`src/rtl/dram_arb_pkg.sv`:
```
// Shared constants for the dram_control arbiter: FSM state encodings and requester ids.
package dram_arb_pkg;

    localparam int unsigned STATE_W = 3;

    // FSM state encodings
    localparam logic [STATE_W-1:0] SYNC      = 3'd0;
    localparam logic [STATE_W-1:0] IDLE      = 3'd1;
    localparam logic [STATE_W-1:0] START     = 3'd2;
    localparam logic [STATE_W-1:0] WAIT_BUSY = 3'd3;
    localparam logic [STATE_W-1:0] RUN       = 3'd4;
    localparam logic [STATE_W-1:0] DONE      = 3'd5;

    // Requester ids
    localparam logic REQ0 = 1'b0;
    localparam logic REQ1 = 1'b1;

endpackage

```
`src/rtl/dram_arb_pick.sv`:
```
// Combinational winner select between two requesters.
//   req0, req1    : request levels
//   last_winner   : id of the requester served most recently
//   valid_c       : at least one request present
//   winner_c      : id of the winning requester (meaningful when valid_c)
// FIXED_PRIO != 0 makes requester 0 win ties; otherwise ties go to the
// requester that did not win last.
module dram_arb_pick
    import dram_arb_pkg::*;
#(
    parameter int unsigned FIXED_PRIO = 0
) (
    input  logic req0,
    input  logic req1,
    input  logic last_winner,
    output logic valid_c,
    output logic winner_c
);

    always_comb begin
        valid_c  = req0 | req1;
        winner_c = REQ0;
        if (req0 && req1) begin
            winner_c = (FIXED_PRIO != 0) ? REQ0 : ~last_winner;
        end else if (req1) begin
            winner_c = REQ1;
        end
    end

endmodule

```
`src/rtl/dram_arbiter.sv`:
```
// Shares one dram_control sweep engine between two requesters.
//   clk, rst_n            : clock, async active-low reset
//   req0/1, rnw0/1        : request level (held until done) and direction (1=read)
//   wdat0/1               : write data from each requester
//   gnt0/1, done0/1       : registered grant and one-cycle completion pulse
//   rdy0/1                : per-word strobe (engine ready gated by grant and RUN)
//   rdat                  : engine read data broadcast
//   tmo_err               : sticky watchdog flag (cleared only by reset)
//   eng_start, eng_rnw    : engine start pulse and direction
//   eng_wdat              : write data muxed from the granted requester
//   eng_stop, eng_ready,
//   eng_rdat              : engine idle status, word strobe, read data
module dram_arbiter
    import dram_arb_pkg::*;
#(
    parameter int unsigned DATA_SIZE  = 16,
    parameter int unsigned TMO_W      = 8,
    parameter int unsigned FIXED_PRIO = 0
) (
    input  logic                 clk,
    input  logic                 rst_n,
    input  logic                 req0,
    input  logic                 req1,
    input  logic                 rnw0,
    input  logic                 rnw1,
    input  logic [DATA_SIZE-1:0] wdat0,
    input  logic [DATA_SIZE-1:0] wdat1,
    output logic                 gnt0,
    output logic                 gnt1,
    output logic                 rdy0,
    output logic                 rdy1,
    output logic                 done0,
    output logic                 done1,
    output logic [DATA_SIZE-1:0] rdat,
    output logic                 tmo_err,
    output logic                 eng_start,
    output logic                 eng_rnw,
    output logic [DATA_SIZE-1:0] eng_wdat,
    input  logic                 eng_stop,
    input  logic                 eng_ready,
    input  logic [DATA_SIZE-1:0] eng_rdat
);

    localparam logic [TMO_W-1:0] WD_MAX = '1;

    logic [STATE_W-1:0] state_q, state_d;
    logic               gnt0_q, gnt0_d;
    logic               gnt1_q, gnt1_d;
    logic               done0_q, done0_d;
    logic               done1_q, done1_d;
    logic               eng_start_q, eng_start_d;
    logic               eng_rnw_q, eng_rnw_d;
    logic               tmo_err_q, tmo_err_d;
    logic               last_winner_q, last_winner_d;
    logic               owner_q, owner_d;
    logic [TMO_W-1:0]   wd_q, wd_d;
    logic [TMO_W-1:0]   wd_inc;

    logic pick_valid_c;
    logic pick_winner_c;

    dram_arb_pick #(
        .FIXED_PRIO (FIXED_PRIO)
    ) u_pick (
        .req0        (req0),
        .req1        (req1),
        .last_winner (last_winner_q),
        .valid_c     (pick_valid_c),
        .winner_c    (pick_winner_c)
    );

    // State and output registers
    always_ff @(posedge clk or negedge rst_n) begin
        if (!rst_n) begin
            state_q       <= SYNC;
            gnt0_q        <= 1'b0;
            gnt1_q        <= 1'b0;
            done0_q       <= 1'b0;
            done1_q       <= 1'b0;
            eng_start_q   <= 1'b0;
            eng_rnw_q     <= 1'b0;
            tmo_err_q     <= 1'b0;
            last_winner_q <= REQ0;
            owner_q       <= REQ0;
            wd_q          <= '0;
        end else begin
            state_q       <= state_d;
            gnt0_q        <= gnt0_d;
            gnt1_q        <= gnt1_d;
            done0_q       <= done0_d;
            done1_q       <= done1_d;
            eng_start_q   <= eng_start_d;
            eng_rnw_q     <= eng_rnw_d;
            tmo_err_q     <= tmo_err_d;
            last_winner_q <= last_winner_d;
            owner_q       <= owner_d;
            wd_q          <= wd_d;
        end
    end

    assign wd_inc = wd_q + TMO_W'(1);

    // Next-state and registered-output logic
    always_comb begin
        state_d       = state_q;
        gnt0_d        = gnt0_q;
        gnt1_d        = gnt1_q;
        done0_d       = 1'b0;
        done1_d       = 1'b0;
        eng_start_d   = 1'b0;
        eng_rnw_d     = eng_rnw_q;
        tmo_err_d     = tmo_err_q;
        last_winner_d = last_winner_q;
        owner_d       = owner_q;
        wd_d          = wd_q;

        case (state_q)
            // The engine is not reset with us; wait until it is idle.
            SYNC: begin
                if (eng_stop) begin
                    state_d = IDLE;
                end
            end
            // Grant and start pulse are registered on the way into START.
            IDLE: begin
                if (pick_valid_c) begin
                    state_d     = START;
                    owner_d     = pick_winner_c;
                    gnt0_d      = (pick_winner_c == REQ0);
                    gnt1_d      = (pick_winner_c == REQ1);
                    eng_rnw_d   = (pick_winner_c == REQ0) ? rnw0 : rnw1;
                    eng_start_d = 1'b1;
                end
            end
            START: begin
                wd_d    = '0;
                state_d = WAIT_BUSY;
            end
            // Timeout fires on the cycle the incremented count would reach all-ones.
            WAIT_BUSY: begin
                if (!eng_stop) begin
                    state_d = RUN;
                end else if (wd_inc == WD_MAX) begin
                    wd_d      = wd_inc;
                    tmo_err_d = 1'b1;
                    state_d   = DONE;
                    done0_d   = gnt0_q;
                    done1_d   = gnt1_q;
                    gnt0_d    = 1'b0;
                    gnt1_d    = 1'b0;
                end else begin
                    wd_d = wd_inc;
                end
            end
            RUN: begin
                if (eng_stop) begin
                    state_d = DONE;
                    done0_d = gnt0_q;
                    done1_d = gnt1_q;
                    gnt0_d  = 1'b0;
                    gnt1_d  = 1'b0;
                end
            end
            DONE: begin
                last_winner_d = owner_q;
                state_d       = IDLE;
            end
            default: begin
                state_d = SYNC;
                gnt0_d  = 1'b0;
                gnt1_d  = 1'b0;
            end
        endcase
    end

    assign gnt0      = gnt0_q;
    assign gnt1      = gnt1_q;
    assign done0     = done0_q;
    assign done1     = done1_q;
    assign eng_start = eng_start_q;
    assign eng_rnw   = eng_rnw_q;
    assign tmo_err   = tmo_err_q;

    // Zero-latency word strobe and data steering from the registered grant
    assign rdy0     = eng_ready & gnt0_q & (state_q == RUN);
    assign rdy1     = eng_ready & gnt1_q & (state_q == RUN);
    assign eng_wdat = gnt0_q ? wdat0 : wdat1;
    assign rdat     = eng_rdat;

endmodule
```
`config.mk`:
```
export PLATFORM = asap7
export DESIGN_NAME = dram_arbiter
export DESIGN_NICKNAME = d
export VERILOG_FILES = /design/src/rtl/dram_arb_pkg.sv /design/src/rtl/dram_arb_pick.sv /design/src/rtl/dram_arbiter.sv
export SDC_FILE = /design/constraint.sdc
export NUM_CORES = 1
export LEC_CHECK = 0
export ABC_AREA = 1
export BUFFER_PORTS_ARGS = -buffer_cell BUFx2_ASAP7_75t_R
export CORE_AREA = 3 3 10 10.2
export CORNER = TC
export CTS_BUF_LIST = BUFx16f_ASAP7_75t_R
export CTS_CLUSTER_SIZE = 14
export DETAILED_ROUTE_END_ITERATION = 8
export DIE_AREA = 0 0 13 13.2
export GPL_TIMING_DRIVEN = 0
export PLACE_DENSITY_LB_ADDON = 0.25
export SKIP_LAST_GASP = 1
export SLEW_MARGIN = 20
export SYNTH_ARGS = -nofsm -noshare
export SYNTH_HDL_FRONTEND = slang
export SYNTH_SLANG_ARGS = --single-unit
```
`constraint.sdc`:
```
# times in ps, capacitances in fF
create_clock -name clk -period 310 [get_ports clk]
set_clock_uncertainty 5 [all_clocks]
set_input_delay 15.5 -clock clk [delete_from_list [all_inputs] [get_ports clk]]
set_output_delay 15.5 -clock clk [all_outputs]
set_load 1 [all_outputs]
```
==> results by stage, run 1 <==
Final layout:
- After the flow finishes, the layout carries non-filler instances totaling 334.
- Leaving out fill and tap cells, the most frequent cells in the layout are BUFx2, AO21x1, INVx1, AND2x2.
- The area growth from synthesis to layout is 41.8%.
- The most common library cell in the layout ignoring fill and taps is BUFx2.
- Of the cells placed in the final design, the portion with a size suffix greater than 1 is 52.5%.
- The register with the highest flop count is wd_q.
- The total non-filler cell area in the finished layout is 30.8 um^2.
- The net total in the final layout is 342.
- The largest registers in the layout are wd_q x8, state_q x3.
- The register with the most flip-flops in the layout has 8 of them.
- The number of diodes is 0.

Clocking:
- The clock reaches the later pin of the worst-skew pair after 37 ps.
- The clock-pin slew on the worst setup and hold paths is 11 ps.
- The clock tree buffer depth is 2.
- The clock net sink count is 20.
- The clock tree from TritonCTS is done.
- The library cell used as clock root buffer is BUFx16f.
- In this run, post-CTS repair resized a total of 0 instances.
- In this run the number of H-tree levels came out at 1.
- In this run, CTS created clock tree buffers numbering 3.
- The post-CTS setup repair buffer count is 0.
- The number of hold buffers added after CTS was 1.

Drt:
- The routed wire length per instance is 2.07 um.
- After detailed routing, the total wire length is 691 um.
- For this block, the initial DRC count from the detailed router was 35.
- The number of optimization iterations in the first detailed-route pass is 4.
- Once detail routing completed, the nets flagged for antenna violations numbered 0.
- The vias per cell is 5.64.
- In the detailed route, the total length drawn on M4 is 165 um.
- The vias after detailed routing is 1883.
- The routed design uses 220 um of M3 wire.
- After detailed routing, the wire length on M2 is 262 um.
- After detailed routing, the number of remaining DRC violations is 0.

Timing:
- The final-layout worst hold slack is -0.677 ps.
- The worst path in the final design needs a cycle of 265 ps, including I/O delays and setup.
- Setup repair after global routing left no endpoint under its margin.
- The setup total negative slack is 0 ps.
- The highest attainable clock frequency is 3780 MHz.
- The hold violation count in the final report is 4.
- The count of pins over their slew limit is 0.
- The worst path meets setup with 45.4 ps of slack.
- Of the available clock period, the critical path in the final layout requires 85.4%.
- In this run the tightest slew margin relative to its limit is 73.4%.
- For the pin with the worst max-slew slack, the measured transition is 85.1 ps.
- The total setup violations reported at the end of the flow is 0.

Place:
- In this run the tool buffered the top-level ports with 79 buffer cells.
- The cell total after placement is 330.
- Timing analysis after detailed placement gives a worst setup slack of 44.6 ps.
- The instance area at placement is 29.8 um^2.
- The wire-length estimate of the detail-placed layout is 624 um.
- The congestion estimate from routability-driven global placement came to 0.521.

Global route:
- The number of global-route vias before repair is 1712.
- Global routing used 4.68% of the available tracks across all layers.
- The aggregate global routing overflow is 0.
- The pin count of the biggest net entering global routing is 21.
- The global-route wire length before repair is 1010 um.

Worst setup path:
- The type of the worst setup path is flip-flop to flip-flop.
- The required arrival time at the worst endpoint is 323 ps.
- The worst reg2reg path startpoint is state_q[0]$_DFFE_PN0P_.
- Tracing the worst setup path back leads to its startpoint at state_q[0]$_DFFE_PN0P_.
- The type of origin of the critical path is a flip-flop.
- The worst setup path is captured at a flip-flop.
- The data arrival time at the worst-slack endpoint is 278 ps.
- The largest fanout on the critical path is 7.

Outcome:
- The flow ran to the end, but the final reports show violations.
- The final reports fail on hold timing.

Yosys:
- The top-area cell type share of the netlist area is 34.9%.
- By area, the combinational part of the netlist is dominated by simple AND/OR/NAND/NOR gates.
- Sorting the synthesized cells by area gives the leading types as DFFASRHQNx1, AO21x1, AND2x2.
- The synthesized design spends more area on one cell type than any other, namely DFFASRHQNx1.
- The sequential area share after synthesis is 34.9%.
- The count of mapped cells out of synthesis is 182.
- Counting distinct cell types in the post-synthesis netlist gives 31.
- The average cell area after synthesis is 0.119 um^2.
- For this run, the number of Yosys warnings is 1.
- The synthesized netlist devotes 1.48% of its cell area to XOR and XNOR gates.
- The number of synthesized register bits is 20.
- The synthesized netlist devotes 21.6% of its cell area to compound gates.
- The synthesized netlist devotes 28.7% of its cell area to simple gates.
- The synthesized-area fraction occupied by adder cells is 0%.
- The cell area that synthesis handed to floorplanning was 21.7 um^2.

Power and ir drop:
- The cell leakage power is 23.1 nW.
- The total chip power is 0.425 mW.
- Dividing total power by cell area gives a power density of 13800 nW/um^2.
- VDD sags by at most 5.32 mV.

Floorplanning:
- The die footprint is 172 um^2.
- The count of standard-cell rows is 25.
- The top-level I/O count is 97.
- The die is 13.2 um tall.
- The core area is 47.0 um^2.
- The die is 13 um wide.
- The effective utilization at floorplan is 46.2%.

Run:
- Max-cap violations in this run came to 0.

Worst hold path:
- The tightest min-delay check is of the input port to async pin type.
## logic make-up (layout without fill, tap and decap cells)
logic type | Yosys count | count (layout)
simple gates | 60 | 60
buf+inv | 51 | 134
compound gates | 48 | 48
flops | 20 | 20
xor+xnor | 2 | 2
other cells | 1 | 20
## final timing paths
kind | end | slack [ps] | depth (start not counted)
max | gnt1$_DFFE_PN0P_ | 45 | 7
min | wd_q[7]$_DFFE_PN0P_ | -0.7 | 2
max reg2reg | gnt1$_DFFE_PN0P_ | 45 | 7
min reg2reg | tmo_err$_DFFE_PN0P_ | 63 | 2
max in group asynchronous | gnt1$_DFFE_PN0P_ | 278 | 2
min in group clk | done0$_DFF_PN0_ | 7 | 2
## worst max-delay path, stage by stage (launching register included)
cell and delay, ps:
DFFASRHQNx1 81, INVx2 25, AND3x1 36, AND3x1 37
NOR3x1 21, OAI21x1 15, NAND2x1 14, NAND2x1 11
## power by group
group | internal (mW) | leakage [nW] | switching [mW]
logic | 0.112 | 18.5 | 0.108
registers | 0.0883 | 3.08 | 0.0223
clock network | 0.0670 | 1.53 | 0.0274
## synth_stat cells (all sizes together)
cell type,number
AND2,22
AND3,10
AND4,2
AO21,33
AO22,1
AO32,1
AOI21,2
BUF,20
DFFASRHQN,20
INV,31
NAND2,10
NAND3,1
NOR2,9
NOR3,3
OA21,3
OA211,2
OAI21,5
OAI22,1
OR2,1
OR3,1
OR4,1
TIEHI,1
XNOR2,1
XOR2,1
## stage by stage
stage                     util (%)  hold WS [ps]
after detailed placement      63.3          25.8
final                         65.5        -0.677
after global placement        63.3          25.2
after floorplan                  -         -10.7
after CTS                     65.5          1.38
after global routing          65.5          2.19
## layer usage
layer	vias to the layer above	GRT usage, %	part of all wire, %
M3	164	6.67	32
M5	2	1.89	6.1
M6	0	0	0
M1	752	-	-
M7	-	0	0
M4	30	4.53	24
M2	935	10.4	38
## layout make-up
| cell class | count | area, um^2 |
|---|---|---|
| tap | 50 | 1.46 |
| sequential | 20 | 7.58 |
| inverter | 31 | 1.40 |
| multi-input combinational | 110 | 11.2 |
| fill | 261 | 16.2 |
| tie | 20 | 0.875 |
| buffer | 20 | 1.46 |
| timing repair buffer | 80 | 5.83 |
| clock buffer | 3 | 0.962 |
Power figures use the tool's default switching activity.
==> inputs of run 2 (changes only) <==
CORE_AREA = 3 3 9.7 9.9   (was 3 3 10 10.2)
DIE_AREA = 0 0 12.7 12.9   (was 0 0 13 13.2)
clock period = 315 ps   (was 310 ps; I/O delays follow)
==> results by stage, run 2 (synthesis results as in run 1) <==
Floorplanning:
- The top-level I/O count came to 97 (unchanged).
- The effective utilization at floorplan is 50.4% (+4.3 points).
- The core area came to 43.0 um^2 (-8.5%).
- The chip width is 12.7 um (-2.3%).
- The count of standard-cell rows is 24 (-4.0%).
- The die footprint was 164 um^2 (-4.5%).
- The floorplan die height was 12.9 um (-2.3%).

Clocking:
- The post-CTS setup repair buffer count was 0 (unchanged).
- The clock buffer count from CTS was 3 (unchanged).
- The clock-pin slew on the worst setup and hold paths is 10 ps (about the same).
- The clock tree from TritonCTS is done.
- The count of hold-fix buffers inserted at cts is 1 (unchanged).
- The clock tree buffer depth is 2 (unchanged).
- The clock latency of the later-clocked register in the worst-skew pair is 37 ps (about the same).
- The number of levels in the clock H-tree was 1 (unchanged).
- The library cell used as clock root buffer is BUFx16f.
- The clock net sink count was 20 (unchanged).
- The number of gates resized after cts is 0 (unchanged).

Final layout:
- The post-route core utilization is 71.4% (+5.9 points).
- The library cell used most frequently in the layout, excluding fill and tap cells, is BUFx2.
- The proportion of layout cells with a drive suffix above 1 came to 52.5% (unchanged).
- The flip-flop count of the largest register, all copies and words added came to 8 (unchanged).
- The top cell types in the final layout, fill and taps aside, are BUFx2, AO21x1, INVx1, AND2x2.
- The total non-filler cell area in the finished layout was 30.7 um^2 (-0.19%).
- The net total in the final layout came to 342 (unchanged).
- The number of diodes was 0 (unchanged).
- The number of cells in the finished layout apart from fillers is 332 (-0.60%).
- The largest registers in the layout are wd_q x8, state_q x3.
- The register with the highest flop count is wd_q.
- The area growth from synthesis to layout is 41.6%.

Worst setup path:
- The largest fanout on the critical path is 7 (unchanged).
- The type of origin of the critical path is a flip-flop.
- The worst setup path is of the flip-flop to flip-flop kind.
- The required arrival time at the worst endpoint is 329 ps (+5 ps).
- The data arrival time at the worst-slack endpoint is 281 ps (+3 ps).
- The type of element capturing the critical path is a flip-flop.

Global route:
- The combined global-route utilization of all metal layers is 5.17% (+0.50 points).
- The pin count of the biggest net entering global routing is 21 (unchanged).
- The global-route wire length before repair was 1050 um (+4.9%).
- The aggregate global routing overflow is 0 (unchanged).
- The number of global-route vias before repair came to 1812 (+5.8%).
- The highest-utilization routing layer at the global route stage is M2.
- The M4 usage in global routing is 5.28% (+0.76 points).
- The M2 track utilization from global routing is 11.3% (+0.83 points).
- The global-route track usage on M3 is 7.43% (+0.76 points).

Drt:
- The routed length on M4 is 172 um (+4.2%).
- The routed wire length per instance is 2.18 um (+5.3%).
- The vias per cell is 5.80 (+2.8%).
- The detailed-routed wire length on M3 is 237 um (+7.7%).
- The antenna violation net count after detailed routing is 0 (unchanged).
- The initial DRC count came to 26 (-26%).
- The number of optimization iterations in the first detailed-route pass came to 4 (unchanged).
- The detailed-routing wirelength on M2 was 271 um (+3.4%).
- The number of design rule violations left after detail routing is 0 (unchanged).
- The total wire length came to 723 um (+4.6%).
- The vias after detailed routing came to 1924 (+2.2%).

Place:
- The instance area at placement is 29.7 um^2 (-0.20%).
- The count of port buffers added during placement is 79 (unchanged).
- The setup slack at placement is 49.4 ps (+4.85 ps).
- The cell total after placement was 328 (-0.61%).
- The detailed placer's ending HPWL is 639 um (+2.4%).
- The final weighted congestion in routability-driven placement is 0.554 (+6.3%).

Timing:
- The setup total negative slack is 0 ps (unchanged).
- The headroom to the max-slew limit was 73.0% (-0.39 points).
- The total setup violations reported at the end of the flow is 0 (unchanged).
- The transition time at the pin with the least slew margin is 86.3 ps (+1.24 ps).
- The final-layout worst hold slack is 0.401 ps (+1.08 ps).
- The final setup slack of the worst path is 47.9 ps (+2.52 ps).
- The hold violation count in the final report is 0 (-4).
- The final critical-path share of the clock period is 84.8% (-0.57 points).
- The highest attainable clock frequency is 3740 MHz (-0.93%).
- Setup repair after global routing left no endpoint under its margin.
- The minimum clock period after layout is 267 ps (+2.48 ps).
- The count of pins over their slew limit was 0 (unchanged).

Outcome:
- The flow ran to the end, and the final reports show no timing, DRC or antenna violations.

Power and ir drop:
- The total power per unit cell area was 13700 nW/um^2 (-0.94%).
- The total chip power is 0.420 mW (-1.1%).
- The cell leakage power was 23.1 nW (unchanged).
- The largest voltage drop on the vdd net is 3.89 mV (-27%).

Run:
- The count of maximum capacitance violations is 0 (unchanged).

Worst hold path:
- The path category of the worst min-delay check is input port to async pin.
run 2: path summary, 6_finish.rpt:
kind | from | to | slack (ps) | depth (start not counted)
setup reg to reg | state_q[0]$_DFFE_PN0P_ | gnt1$_DFFE_PN0P_ | 48 | 7
hold reg to reg | tmo_err$_DFFE_PN0P_ | tmo_err$_DFFE_PN0P_ | 63 | 2
min in group clk | eng_stop | done0$_DFF_PN0_ | 7 | 2
setup / recovery | state_q[0]$_DFFE_PN0P_ | gnt1$_DFFE_PN0P_ | 48 | 7
hold / removal | rst_n | wd_q[2]$_DFFE_PN0P_ | 0.4 | 2
max in group asynchronous | rst_n | wd_q[0]$_DFFE_PN0P_ | 283 | 2
run 2: critical path: stages (launching register included):
cell	delay, ps
DFFASRHQNx1	82
INVx2	25
AND3x1	37
AND3x1	38
NOR3x1	21
OAI21x1	16
NAND2x1	13
NAND2x1	11
run 2: cell type report:
type	count	area [um^2]
tap	48	1.40
timing repair buffer	80	5.83
clock buffer	3	0.962
sequential	20	7.58
tie	20	0.875
inverter	31	1.40
buffer	20	1.46
multi-input combinational	110	11.2
fill	266	12.3
run 2: power by group:
group	leakage [nW]	switching [mW]	internal [mW]	total, mW
clock network	1.53	0.0274	0.0659	0.0933
logic	18.5	0.108	0.110	0.218
registers	3.08	0.0220	0.0869	0.109
run 2: per-layer routing:
metal / vias to the layer above / share of wire, %
M5: 2 / 5.7
M6: 0 / 0
M2: 989 / 37
M3: 155 / 33
M4: 26 / 24
M7: - / 0
M1: 752 / -
==> inputs of run 3 (changes only) <==
CORE_AREA = 3 3 10 10.2   (was 3 3 9.7 9.9)
DIE_AREA = 0 0 13 13.2   (was 0 0 12.7 12.9)
clock period = 260 ps   (was 315 ps; I/O delays follow)
==> results by stage, run 3 (synthesis results as in run 1) <==
Final layout:
- Leaving out fill and tap cells, the most frequent cell in the layout is BUFx2.
- The area growth from synthesis to layout is 45.4%.
- The register with the highest flop count is wd_q.
- The net total in the final layout came to 351 (+2.6%).
- In the final layout, the registers with the most flip-flops are wd_q x8, state_q x3.
- In the layout the commonest cells are BUFx2, AO21x1, INVx1, AND2x2.
- The flip-flop count of the largest register, all copies and words added is 8 (unchanged).
- The proportion of layout cells with a drive suffix above 1 is 54.3% (+1.8 points).
- The number of diodes was 0 (unchanged).

Worst setup path:
- The largest fanout on the critical path came to 5 (-2).
- The type of the worst setup path is flip-flop to flip-flop.
- The type of origin of the critical path is a flip-flop.
- STA classifies the critical path endpoint as a flip-flop.
- The length in cells of the worst reg-to-reg path was 6 (-1).
- The required arrival time at the worst endpoint is 274 ps (-55 ps).
- The delay of the slowest cell on the worst path is 79 ps (-3 ps).
- The data arrival time at the worst-slack endpoint is 273 ps (-8 ps).
- The slowest stage of the critical path is the DFFASRHQNx1 cell.
- The dominant cell type by count on the critical path is NOR2x2.
- The signal on the critical path passes through NOR2x2 > NAND2x1 > OR4x2 > NOR2x2 > OA21x2 > AO21x2.

Timing:
- The total setup violations reported at the end of the flow was 0 (unchanged).
- The final setup slack of the worst path is 0.795 ps (-47.1 ps).
- The count of pins over their slew limit was 0 (unchanged).
- The highest attainable clock frequency came to 3860 MHz (+3.1%).
- The minimum clock period after layout is 259 ps (-7.92 ps).
- The setup total negative slack is 0 ps (unchanged).
- The final critical-path share of the clock period is 99.7% (+15 points).
- The hold violation count in the final report is 0 (unchanged).
- The transition time at the pin with the least slew margin is 59.4 ps (-26.9 ps).
- The headroom to the max-slew limit is 81.4% (+8.4 points).
- Setup repair after global routing could not meet its margin everywhere.

Global route:
- The global-route wire length before repair is 1020 um (-3.4%).
- The number of global-route vias before repair is 1741 (-3.9%).
- The pin count of the biggest net entering global routing was 14 (-33%).
- The combined global-route utilization of all metal layers was 4.74% (-0.44 points).
- The aggregate global routing overflow was 0 (unchanged).

Floorplanning:
- The effective utilization at floorplan was 46.2% (-4.3 points).
- The die footprint was 172 um^2 (+4.7%).
- The chip width is 13 um (+2.4%).
- The top-level I/O count is 97 (unchanged).
- The floorplan die height came to 13.2 um (+2.3%).
- The count of standard-cell rows is 25 (+4.2%).
- The core area is 47.0 um^2 (+9.2%).

Clocking:
- The clock latency of the later-clocked register in the worst-skew pair came to 37 ps (about the same).
- The clock net sink count is 20 (unchanged).
- The root buffer cell chosen for the clock tree is BUFx16f.
- The clock tree from TritonCTS is done.
- The clock-pin slew on the worst setup and hold paths was 10 ps (about the same).
- The clock tree buffer depth came to 2 (unchanged).
- The number of levels in the clock H-tree was 1 (unchanged).
- The clock buffer count from CTS is 3 (unchanged).

Drt:
- The number of optimization iterations in the first detailed-route pass is 4 (unchanged).
- The routed wire length per instance is 2.06 um (-5.3%).
- The number of design rule violations left after detail routing is 0 (unchanged).
- The routed length on M4 came to 164 um (-4.7%).
- The detailed-routing wirelength on M2 is 267 um (-1.5%).
- The antenna violation net count after detailed routing came to 0 (unchanged).
- The detailed-routed wire length on M3 is 230 um (-3.0%).
- The vias after detailed routing is 1927 (+0.16%).
- The vias per cell is 5.62 (-3.1%).
- The total wire length is 707 um (-2.2%).
- The initial DRC count is 36 (+38%).

Power and ir drop:
- The cell leakage power is 24.3 nW (+5.4%).
- The total power per unit cell area is 16600 nW/um^2 (+22%).
- The total chip power was 0.524 mW (+25%).
- The largest voltage drop on the vdd net is 6.37 mV (+64%).

Worst hold path:
- The path category of the worst min-delay check is input port to async pin.

Place:
- The detailed placer's ending HPWL is 624 um (-2.3%).
- The setup slack at placement is -5.42 ps (-54.9 ps).
- The count of port buffers added during placement is 79 (unchanged).
- The final weighted congestion in routability-driven placement is 0.521 (-5.9%).

Outcome:
- The flow ran to the end, and the final reports show no timing, DRC or antenna violations.

Run:
- The count of maximum capacitance violations is 0 (unchanged).
-- run 3: what timing repair did --
item                                    in CTS  in global routing
endpoints found under the setup margin       7                  9
pin swaps                                    0                  6
gates cloned                                 0                  0
setup buffers                                2                  5
gates resized for setup                      0                  1
endpoints found under the hold margin       20                  0
hold buffers                                 3                  0
-- run 3: final timing paths --
path                                     startpoint                   endpoint  slack (ps)
worst min register to register  tmo_err$_DFFE_PN0P_        tmo_err$_DFFE_PN0P_          63
worst max-delay path            wd_q[3]$_DFFE_PN0P_     state_q[1]$_DFFE_PN0P_         0.8
worst max register to register  wd_q[3]$_DFFE_PN0P_     state_q[1]$_DFFE_PN0P_         0.8
min in group clk                           eng_stop            done0$_DFF_PN0_           5
worst min-delay path                          rst_n     state_q[2]$_DFFE_PN0P_           3
max in group asynchronous                     rst_n  last_winner_q$_DFFE_PN0P_         190
-- run 3: final cells by class --
cell class / count / area (um^2)
fillers: 263 / 15.5
multi-input cells: 110 / 11.2
flip-flops and latches: 20 / 7.58
repair buffers: 89 / 6.59
plain buffers: 20 / 1.46
well taps: 50 / 1.46
inverters: 31 / 1.41
clock buffers: 3 / 0.962
tie cells: 20 / 0.875
-- run 3: power breakdown --
| group | internal (mW) | switching (mW) | total (mW) |
|---|---|---|---|
| sequential | 0.105 | 0.0201 | 0.125 |
| combinational | 0.146 | 0.140 | 0.286 |
| clock | 0.0799 | 0.0327 | 0.113 |
| total | 0.332 | 0.193 | 0.524 |
-- run 3: worst max-delay path, delay by kind of cell (launching register included) --
kind,cells,cell delay (ps)
DFF,1,79
AOI/OAI and AO/OA,2,53
and+or+nand+nor,4,103
-- run 3: through the flow --
stage          instances  area (um^2)  util, %  hold slack [ps]
6_report             343         31.6     67.1             2.91
4_1_cts              338         31.1     66.2             2.69
3_3_place_gp         330         29.8     63.3             22.7
3_5_place_dp         330         29.8     63.3             23.3
2_1_floorplan        201         22.5        -            -13.2
5_1_grt              343         31.6     67.1             4.20
-- run 3: routing by layer --
metal,global-route usage [%],share of wire (%),vias to the layer above
M7,0,0,-
M6,0,0,0
M5,1.89,6.1,2
M4,4.48,23,30
M3,6.88,33,163
M2,10.5,38,962
M1,-,-,770
